## src/rtl/rotate_shift_if.sv

```systemverilog
// rotate_shift_if: command/result handshake bundle for the rotate/shift pipeline.
interface rotate_shift_if #(
    parameter int ADDRESS_BITS = 3,
    parameter int TAG_BITS     = 4
);
    localparam int WIDTH = 2 ** ADDRESS_BITS;
    logic                    in_valid;
    logic                    in_ready;
    logic [2:0]              in_op;
    logic [ADDRESS_BITS-1:0] in_amt;
    logic [WIDTH-1:0]        in_num;
    logic [TAG_BITS-1:0]     in_tag;
    logic                    out_valid;
    logic                    out_ready;
    logic [WIDTH-1:0]        out_data;
    logic [TAG_BITS-1:0]     out_tag;
    logic                    out_err;
    logic                    out_zero;
    logic [15:0]             op_count;
    logic                    busy;
    modport master (
        output in_valid, in_op, in_amt, in_num, in_tag, out_ready,
        input  in_ready, out_valid, out_data, out_tag, out_err, out_zero, op_count, busy
    );
    modport slave (
        input  in_valid, in_op, in_amt, in_num, in_tag, out_ready,
        output in_ready, out_valid, out_data, out_tag, out_err, out_zero, op_count, busy
    );
endinterface

```

## src/rtl/rotate_shift_pipe.sv

```systemverilog
// rotate_shift_pipe: two-stage valid/ready pipeline around a left barrel rotator.
module rotate_shift_pipe #(
    parameter int ADDRESS_BITS = 3,
    parameter int TAG_BITS     = 4
) (
    input logic           clk,
    input logic           rst_n,
    rotate_shift_if.slave bus
);
    localparam int WIDTH = 2 ** ADDRESS_BITS;
    localparam logic [2:0] OP_ROTL = 3'd0;
    localparam logic [2:0] OP_SHL  = 3'd2;
    localparam logic [2:0] OP_SHR  = 3'd3;
    localparam logic [2:0] OP_SAR  = 3'd4;
    logic                    s1_valid, s2_valid, s2_load, s2_err, illegal;
    logic [2:0]              s1_op;
    logic [ADDRESS_BITS-1:0] s1_amt, rot_amt;
    logic [WIDTH-1:0]        s1_num, s2_data, rot, keep_lo, keep_hi, result;
    logic [2*WIDTH-1:0]      dbl;
    logic [TAG_BITS-1:0]     s1_tag, s2_tag;
    logic [15:0]             count;
    // Right-going ops become a left rotate by the negated amount; masks then clear or sign-fill.
    always_comb begin
        s2_load = s1_valid && (!s2_valid || bus.out_ready);
        illegal = s1_op > OP_SAR;
        rot_amt = (s1_op == OP_ROTL || s1_op == OP_SHL) ? s1_amt : ~s1_amt + ADDRESS_BITS'(1);
        dbl     = {s1_num, s1_num} << rot_amt;
        rot     = dbl[2*WIDTH-1:WIDTH];
        keep_lo = {WIDTH{1'b1}} << s1_amt;
        keep_hi = {WIDTH{1'b1}} >> s1_amt;
        result  = illegal ? s1_num :
                  s1_op == OP_SHL ? rot & keep_lo :
                  s1_op == OP_SHR ? rot & keep_hi :
                  s1_op == OP_SAR ? (rot & keep_hi) | (~keep_hi & {WIDTH{s1_num[WIDTH-1]}}) :
                  rot;
    end
    assign bus.in_ready  = !s1_valid || s2_load;
    assign bus.out_valid = s2_valid;
    assign bus.out_data  = s2_data;
    assign bus.out_tag   = s2_tag;
    assign bus.out_err   = s2_err;
    assign bus.out_zero  = s2_data == '0;
    assign bus.op_count  = count;
    assign bus.busy      = s1_valid | s2_valid;
    always_ff @(posedge clk or negedge rst_n) begin
        if (!rst_n) begin
            s1_valid <= 1'b0;
            s1_op    <= '0;
            s1_amt   <= '0;
            s1_num   <= '0;
            s1_tag   <= '0;
            s2_valid <= 1'b0;
            s2_data  <= '0;
            s2_tag   <= '0;
            s2_err   <= 1'b0;
            count    <= '0;
        end else begin
            if (bus.in_ready) s1_valid <= bus.in_valid;
            if (bus.in_ready && bus.in_valid) begin
                s1_op  <= bus.in_op;
                s1_amt <= bus.in_amt;
                s1_num <= bus.in_num;
                s1_tag <= bus.in_tag;
            end
            if (s2_load) begin
                s2_valid <= 1'b1;
                s2_data  <= result;
                s2_tag   <= s1_tag;
                s2_err   <= illegal;
            end else if (bus.out_ready) begin
                s2_valid <= 1'b0;
            end
            if (s2_valid && bus.out_ready) count <= count + 16'd1;
        end
    end
endmodule

```

## src/flat_wrapper.sv

```systemverilog
// flat-port wrapper written by rule: the top's interface ports become plain ports
module rotate_shift_pipe_flat 
#(
    parameter int ADDRESS_BITS = 3,
    parameter int TAG_BITS     = 4
)
  (clk, rst_n, bus_in_valid, bus_in_op, bus_in_amt, bus_in_num, bus_in_tag, bus_out_ready, bus_in_ready, bus_out_valid, bus_out_data, bus_out_tag, bus_out_err, bus_out_zero, bus_op_count, bus_busy);
  rotate_shift_if #(.ADDRESS_BITS(ADDRESS_BITS), .TAG_BITS(TAG_BITS)) bus_i ();
  input logic clk;
  input logic rst_n;
  input wire logic [$bits(bus_i.in_valid)-1:0] bus_in_valid;
  input wire logic [$bits(bus_i.in_op)-1:0] bus_in_op;
  input wire logic [$bits(bus_i.in_amt)-1:0] bus_in_amt;
  input wire logic [$bits(bus_i.in_num)-1:0] bus_in_num;
  input wire logic [$bits(bus_i.in_tag)-1:0] bus_in_tag;
  input wire logic [$bits(bus_i.out_ready)-1:0] bus_out_ready;
  output wire logic [$bits(bus_i.in_ready)-1:0] bus_in_ready;
  output wire logic [$bits(bus_i.out_valid)-1:0] bus_out_valid;
  output wire logic [$bits(bus_i.out_data)-1:0] bus_out_data;
  output wire logic [$bits(bus_i.out_tag)-1:0] bus_out_tag;
  output wire logic [$bits(bus_i.out_err)-1:0] bus_out_err;
  output wire logic [$bits(bus_i.out_zero)-1:0] bus_out_zero;
  output wire logic [$bits(bus_i.op_count)-1:0] bus_op_count;
  output wire logic [$bits(bus_i.busy)-1:0] bus_busy;
  assign bus_i.in_valid = bus_in_valid;
  assign bus_i.in_op = bus_in_op;
  assign bus_i.in_amt = bus_in_amt;
  assign bus_i.in_num = bus_in_num;
  assign bus_i.in_tag = bus_in_tag;
  assign bus_i.out_ready = bus_out_ready;
  assign bus_in_ready = bus_i.in_ready;
  assign bus_out_valid = bus_i.out_valid;
  assign bus_out_data = bus_i.out_data;
  assign bus_out_tag = bus_i.out_tag;
  assign bus_out_err = bus_i.out_err;
  assign bus_out_zero = bus_i.out_zero;
  assign bus_op_count = bus_i.op_count;
  assign bus_busy = bus_i.busy;
  rotate_shift_pipe #(.ADDRESS_BITS(ADDRESS_BITS), .TAG_BITS(TAG_BITS)) u_core (.clk(clk), .rst_n(rst_n), .bus(bus_i));
endmodule
```

## config.mk

```make
export PLATFORM = asap7
export DESIGN_NAME = rotate_shift_pipe_flat
export DESIGN_NICKNAME = d
export VERILOG_FILES = /design/src/rtl/rotate_shift_if.sv /design/src/rtl/rotate_shift_pipe.sv /design/src/flat_wrapper.sv
export SDC_FILE = /design/constraint.sdc
export NUM_CORES = 1
export LEC_CHECK = 0
export CAP_MARGIN = 20
export CORE_MARGIN = 1
export CORE_UTILIZATION = 35
export CORNER = WC
export DETAILED_ROUTE_END_ITERATION = 8
export DONT_BUFFER_PORTS = 1
export PLACE_DENSITY = 0.59
export SYNTH_ARGS = -nofsm -noshare
export SYNTH_HDL_FRONTEND = slang
export SYNTH_SLANG_ARGS = --single-unit
```

## constraint.sdc

```tcl
# times in ps, capacitances in fF
create_clock -name clk -period 530 [get_ports clk]
set_input_delay 53 -clock clk [delete_from_list [all_inputs] [get_ports clk]]
set_output_delay 53 -clock clk [all_outputs]
set_load 3 [all_outputs]
```

==> results of run 1 <==
==> repair_timing <==
action	CTS	global route
endpoints found under the hold margin	70	0
endpoints found under the setup margin	0	0
hold buffers	44	0
==> cell families after synthesis <==
group | count (synthesis) | synth area share [%]
and+or+nand+nor | 109 | 22.95
other | 1 | 0.1023
AOI/OAI and AO/OA | 82 | 19.64
xor gates and xnor gates | 17 | 6.410
buffers and inverters | 61 | 7.467
DFF | 49 | 43.44
==> power by group through the flow <==
stage | registers (mW) | logic, mW | clock network (mW)
finish | 0.131 | 0.146 | 0.0487
global route | 0.133 | 0.154 | 0.0521
CTS | 0.131 | 0.147 | 0.0501
detailed placement | 0.133 | 0.137 | 0
global placement | 0.133 | 0.137 | 0
floorplan | 0.127 | 0.129 | 0
==> state kept, by name, indices dropped and copies added, names as in the netlist <==
register,cells
u_core.bus.op_count,16
u_core.bus.out_data,8
u_core.s1_num,8
u_core.bus.out_tag,4
u_core.s1_tag,4
u_core.s1_amt,3
u_core.s1_op,3
u_core.bus.out_err,1
u_core.bus.out_valid,1
u_core.s1_valid,1
==> stage by stage <==
stage          area (um2)  hold slack, ps  std cells  util (%)
6_report            51.29           5.550        493     43.11
5_1_grt             51.29           3.255        493     43.11
3_3_place_gp        46.87           25.98        442     39.40
2_1_floorplan       44.86           24.75        367         -
3_5_place_dp        46.87           26.15        442     39.40
4_1_cts             51.29           1.587        493     43.11
==> area by class of cell <==
| class | count | area [um2] |
|---|---|---|
| well taps | 80 | 2.333 |
| repair buffers | 57 | 4.374 |
| tie cells | 49 | 2.143 |
| inverters | 43 | 1.881 |
| fillers | 663 | 67.68 |
| multi-input cells | 208 | 20.95 |
| clock inverters | 1 | 0.3208 |
| flip-flops and latches | 49 | 18.57 |
| clock buffers | 6 | 0.7144 |
==> cells in the final DEF (no fill, tap or decap), types with 8 or more instances in the layout <==
cell type and count:
TIEHIx1 49, DFFASRHQNx1 49, AND2x2 14, OAI21x1 9, NAND2x1 13, OA21x2 18
NOR2x1 34, OR4x1 10, BUFx2 54, OR3x1 25, OA211x2 8, XNOR2x2 15
INVx1 43, AO21x1 38
==> routing by layer <==
metal	vias to the layer above	part of all wire (%)	wire [um]	track usage, %
M1	1190	-	-	-
M2	1652	40	343	14.71
M3	157	46	389	11.79
M4	28	9.9	84	2.452
M5	0	3.5	30	1.918
M6	0	0	0	0
M7	-	0	0	0
==> worst max-delay path by stage <==
| stage | startpoint | end | slack, ps | cells after the start |
|---|---|---|---|---|
| after floorplan | u_core.bus.op_count[2] | u_core.bus.op_count[11] | 30 | 6 |
| after global placement | u_core.bus.op_count[0] | u_core.bus.op_count[11] | 37 | 6 |
| after detailed placement | u_core.bus.op_count[0] | u_core.bus.op_count[11] | 28 | 6 |
| after CTS | u_core.bus.op_count[0] | u_core.bus.op_count[11] | 28 | 6 |
| after global routing | u_core.bus.op_count[0] | u_core.bus.op_count[11] | 13 | 6 |
| final | u_core.bus.op_count[0] | u_core.bus.op_count[11] | 27 | 6 |
==> worst min-delay path, cell delays in order <==
cell,delay [ps]
BUFx2,24
OAI21x1,14
BUFx2,28
==> reports/qor.yml, run 1 <==
cp_max_fo: 5
initial_utilization_pct: 35.94
ios: 55
cp_common_cell: "OR3x1"
area_growth_pct: 19.95
drive_above_1_share_pct: 30.75
cts_buffer_depth: 2
portBuffers: 0
num_vias: 3027
slew_violations: 0
max_freq_ghz: 1.989
hold_path_end: "u_core.bus.out_valid"
fin_setup_tns_ps: 0
p_leak_nw: 443.2
power.share.clock_pct: 14.9
routedWlPerCell_um: 1.720
hpwl_um: 631.9
drt_iter0_drc: 58
fin_crit_sh_pct: 94.85
ys_ff_latch: 49
crit_buf_inv: 0
fin_nets: 435
setup_ws_ps: 27.27
cpLargestDelayFamily: "simple AND/OR/NAND/NOR gates"
grt_max_degree: 43
critPathSlowestCell: "DFFASRHQNx1"
insertion_delay_ps: 85
r2r_end: "u_core.bus.op_count[11]"
gr-usage-all-layers_pct: 6.272
rsz0062_at_grt: "no"
antenna_cells: 0
rows: 40
syn-cell-area_um2: 42.76
yosysSeqAreaShare_pct: 43.44
hp-start: "bus_out_ready"
synth_cell_types: 26
cts.htree.levels: 2
grt_pass1_wl_mm: 1.358
crit_arrival_ps: 566
cap_violations: 0
setup_violations: 0
core_area_um2: 119.0
drc_errors: 0
netlist_top_cells_count: "DFFASRHQNx1 (49), INVx1 (43), AO21x1 (38)"
tightestPinTransition_ps: 146.2
pre_cts_slack_ps: 27.78
yosysTopAreaCell: "DFFASRHQNx1"
worstRegToRegCells: 6
synthTopCellsByArea: "DFFASRHQNx1 (43%), AO21x1 (7.8%), NOR2x1 (7.0%)"
die_w_um: 13.05
ir_drop_mv: 2.444
async_reset_ff_share_pct: 100.0
yosysMostFrequentCell: "DFFASRHQNx1"
clk_pin_slew_ps: 43
chipHeight_um: 13.05
synth_ff_type: "DFFASRHQNx1"
postRouteAntennaNets: 0
slew-limit-headroom_pct: 54.30
via_per_inst: 6.140
finalHoldViolations: 0
crit_chain: "OR3x1 > OR4x1 > OR3x1 > OR4x1 > OR3x1 > XNOR2x2"
first_pass_iters: 3
die-area_um2: 170.4
critPathMaxStageDelay_ps: 108
rrSetupSlack_ps: 27
synth_area_per_cell_um2: 0.1341
p_per_area_nw_per_um2: 6359
critPathKind: "flop to flop"
ys_warn_count: 1
status: "complete, no violations"
clock-root-buffer: "BUFx4"
p_int_uw: 196.8
clkSinkCount: 49
tritoncts: "built"
finalPower_uw: 326.2
seqPwrFrac_pct: 40.2
postSynthCellCount: 319
drt_wl_total_um: 848
swShare_pct: 39.53
critPathLaunchType: "flop"
grt_pass1_vias: 2885
postCtsSetupBuffers: 0
cts_buffers: 5
whs_path_depth: 3
finalCriticalPeriod_ps: 502.7
clock_skew_ps: 6.102
hold_path.class: "input pin to flop"
cp.required_ps: 593
netlist.area_leader.share_pct: 43.44
combPwrFrac_pct: 44.9
rr_startpoint: "u_core.bus.op_count[0]"
endpoint_kind: "flop"
place.gp.congestion: 0.5963
overflow: 0
power.switching_uw: 128.9
No activity file was read; power rests on OpenSTA's default activity.
==> run 2: changes to the inputs <==
--- a/config.mk
+++ b/config.mk
@@ -5,6 +5,7 @@
 export SDC_FILE = /design/constraint.sdc
 export NUM_CORES = 1
 export LEC_CHECK = 0
+export ABC_AREA = 1
 export CAP_MARGIN = 20
 export CORE_MARGIN = 1
 export CORE_UTILIZATION = 35
==> reports/qor.yml, run 2 <==
wl_m2_um: 404
wl_m3_um: 432
synth_compound_area_share_pct: 23.68
die-area_um2: 186.6
route.m4.wl_um: 83
hold_path.class: "input pin to flop"
cap_violations: 0
finalHoldViolations: 0
endpoint_kind: "flop"
p_per_area_nw_per_um2: 6824
finalPower_uw: 379.4
synthTopCellsByArea: "DFFASRHQNx1 (39%), NOR2x1 (9.9%), AO21x1 (9.4%)"
fill_cells: 686
layout_common_cells: "INVx1 (54), NOR2x1 (54), AO21x1 (51)"
finalCriticalPeriod_ps: 485.3
ys_warn_count: 1
fin_crit_sh_pct: 91.57
cp_max_fo: 10
cts_buffers: 5
hpwl_um: 722.3
fin_nets: 473
tightestPinTransition_ps: 174.6
cts.htree.levels: 2
crit_chain: "INVx4 > NAND3x2 > OAI21x1 > NOR2x1 > OAI21x1 > NAND2x1 > OAI21x1 > NAND2x2"
drive_above_1_share_pct: 23.23
num_vias: 3265
grt_pass1_wl_mm: 1.529
ir_drop_mv: 1.739
area_growth_pct: 16.82
clock-root-buffer: "BUFx4"
status: "complete, no violations"
critPathSlowestCell: "DFFASRHQNx1"
clk_pin_slew_ps: 41
crit_arrival_ps: 542
gr-usage-all-layers_pct: 6.456
initial_utilization_pct: 36.15
die_w_um: 13.66
drc_errors: 0
largest_reg_flops: 16
ys_ff_latch: 49
synth_ff_type: "DFFASRHQNx1"
insertion_delay_ps: 84
critPathLaunchType: "flop"
rr_startpoint: "u_core.s1_amt[1]"
cp_common_cell: "OAI21x1"
ios: 55
cts_buffer_depth: 2
synth-xor-area-share_pct: 5.760
rsz0062_at_grt: "no"
synth_area_per_cell_um2: 0.1315
tritoncts: "built"
netlist.area_leader.share_pct: 39.03
syn-cell-area_um2: 47.59
rows: 42
crit_start: "u_core.s1_amt[1]"
p_leak_nw: 484.1
chipHeight_um: 13.66
portBuffers: 0
fin_util_pct: 42.23
yosysTopAreaCell: "DFFASRHQNx1"
drt_iter0_drc: 67
core_area_um2: 131.7
fin_setup_tns_ps: 0
critPathMaxStageDelay_ps: 152
drt_wl_total_um: 949
slew-limit-headroom_pct: 45.44
grt_pass1_vias: 3097
via_per_inst: 6.091
first_pass_iters: 3
async_reset_ff_share_pct: 100.0
synth_comb_area_leader: "compound AO/OA/AOI/OAI gates"
synth_simple_gate_area_share_pct: 23.50
max_freq_ghz: 2.061
postRouteAntennaNets: 0
crit_buf_inv: 1
grt_max_degree: 40
netlist_top_cells_count: "INVx1 (54), NOR2x1 (54), AO21x1 (51)"
synthAdderAreaFrac_pct: 0
routedWlPerCell_um: 1.771
cpLargestDelayFamily: "flip-flops"
synth_cell_types: 31
postSynthCellCount: 362
clkSinkCount: 49
antenna_cells: 0
yosysSeqAreaShare_pct: 39.03
overflow: 0
slew_violations: 0
critPathKind: "flop to flop"
clock_skew_ps: 5.884
place.gp.congestion: 0.5448
cp.required_ps: 587
hp-start: "bus_out_ready"
setup_violations: 0
## run 2: cell types whose count changed in the layout (fill, tap and decap cells not counted), moves of 11 or more
cell     delta
OAI21x1    +20
AO21x1     +13
NOR2x1     +20
XOR2x2     +15
XNOR2x2    -15
INVx1      +11
OR3x1      -23
## run 2: cell families after synthesis
| kind of cell | Yosys count |
|---|---|
| buffers and inverters | 71 |
| other | 1 |
| AO/OA/AOI/OAI | 108 |
| flip-flops | 49 |
| AND/OR/NAND/NOR | 116 |
| XOR/XNOR | 17 |
## run 2: timing repair
item	in CTS	in global routing
hold buffers	43	0
setup buffers	0	0
endpoints found under the hold margin	74	0
## run 2: power breakdown
part           total (mW)  switching (mW)  internal [mW]
logic               0.186           0.112         0.0737
clock network      0.0563          0.0268         0.0294
registers           0.137          0.0269          0.110
total               0.379           0.165          0.214
## run 2: worst register-to-register path, stage by stage, from the launching register on
cell	delay, ps
DFFASRHQNx1	152
INVx4	36
NAND3x2	50
OAI21x1	87
NOR2x1	49
OAI21x1	23
NAND2x1	23
OAI21x1	22
NAND2x2	17
## run 2: path summary, 6_finish.rpt
kind	slack [ps]	cells past startpoint	to
hold / removal	9	3	u_core.bus.op_count[15]
hold reg to reg	102	2	u_core.bus.op_count[14]
min in group asynchronous	15	3	u_core.s1_num[6]
setup reg to reg	45	8	u_core.bus.out_data[7]
setup / recovery	45	8	u_core.bus.out_data[7]
max in group asynchronous	412	4	u_core.s1_amt[1]
## run 2: final cells by class
type	instances	area [um2]	area share, %
Clock buffer	8	1.064	1.915
Inverter	57	2.566	4.616
Multi-Input combinational cell	241	25.19	45.32
Sequential cell	49	18.57	33.41
Tap cell	84	2.449	4.406
Tie cell	49	2.143	3.855
Timing Repair Buffer	48	3.601	6.478
## run 2: metal layers
layer / share of wire, % / global-route usage, %
M7: 0 / 0
M6: 0 / 0
M5: 3.1 / 1.387
M4: 8.7 / 2.242
M3: 46 / 12.28
M2: 43 / 15.72
## run 2: stage by stage
step	area, um2	setup slack, ps	hold slack, ps	instances
5_1_grt	55.59	22.49	5.952	536
3_5_place_dp	51.29	45.81	26.61	485
2_1_floorplan	49.69	97.23	24.75	410
3_3_place_gp	51.29	55.01	26.51	485
6_report	55.59	44.70	9.311	536
4_1_cts	55.59	43.64	8.043	536
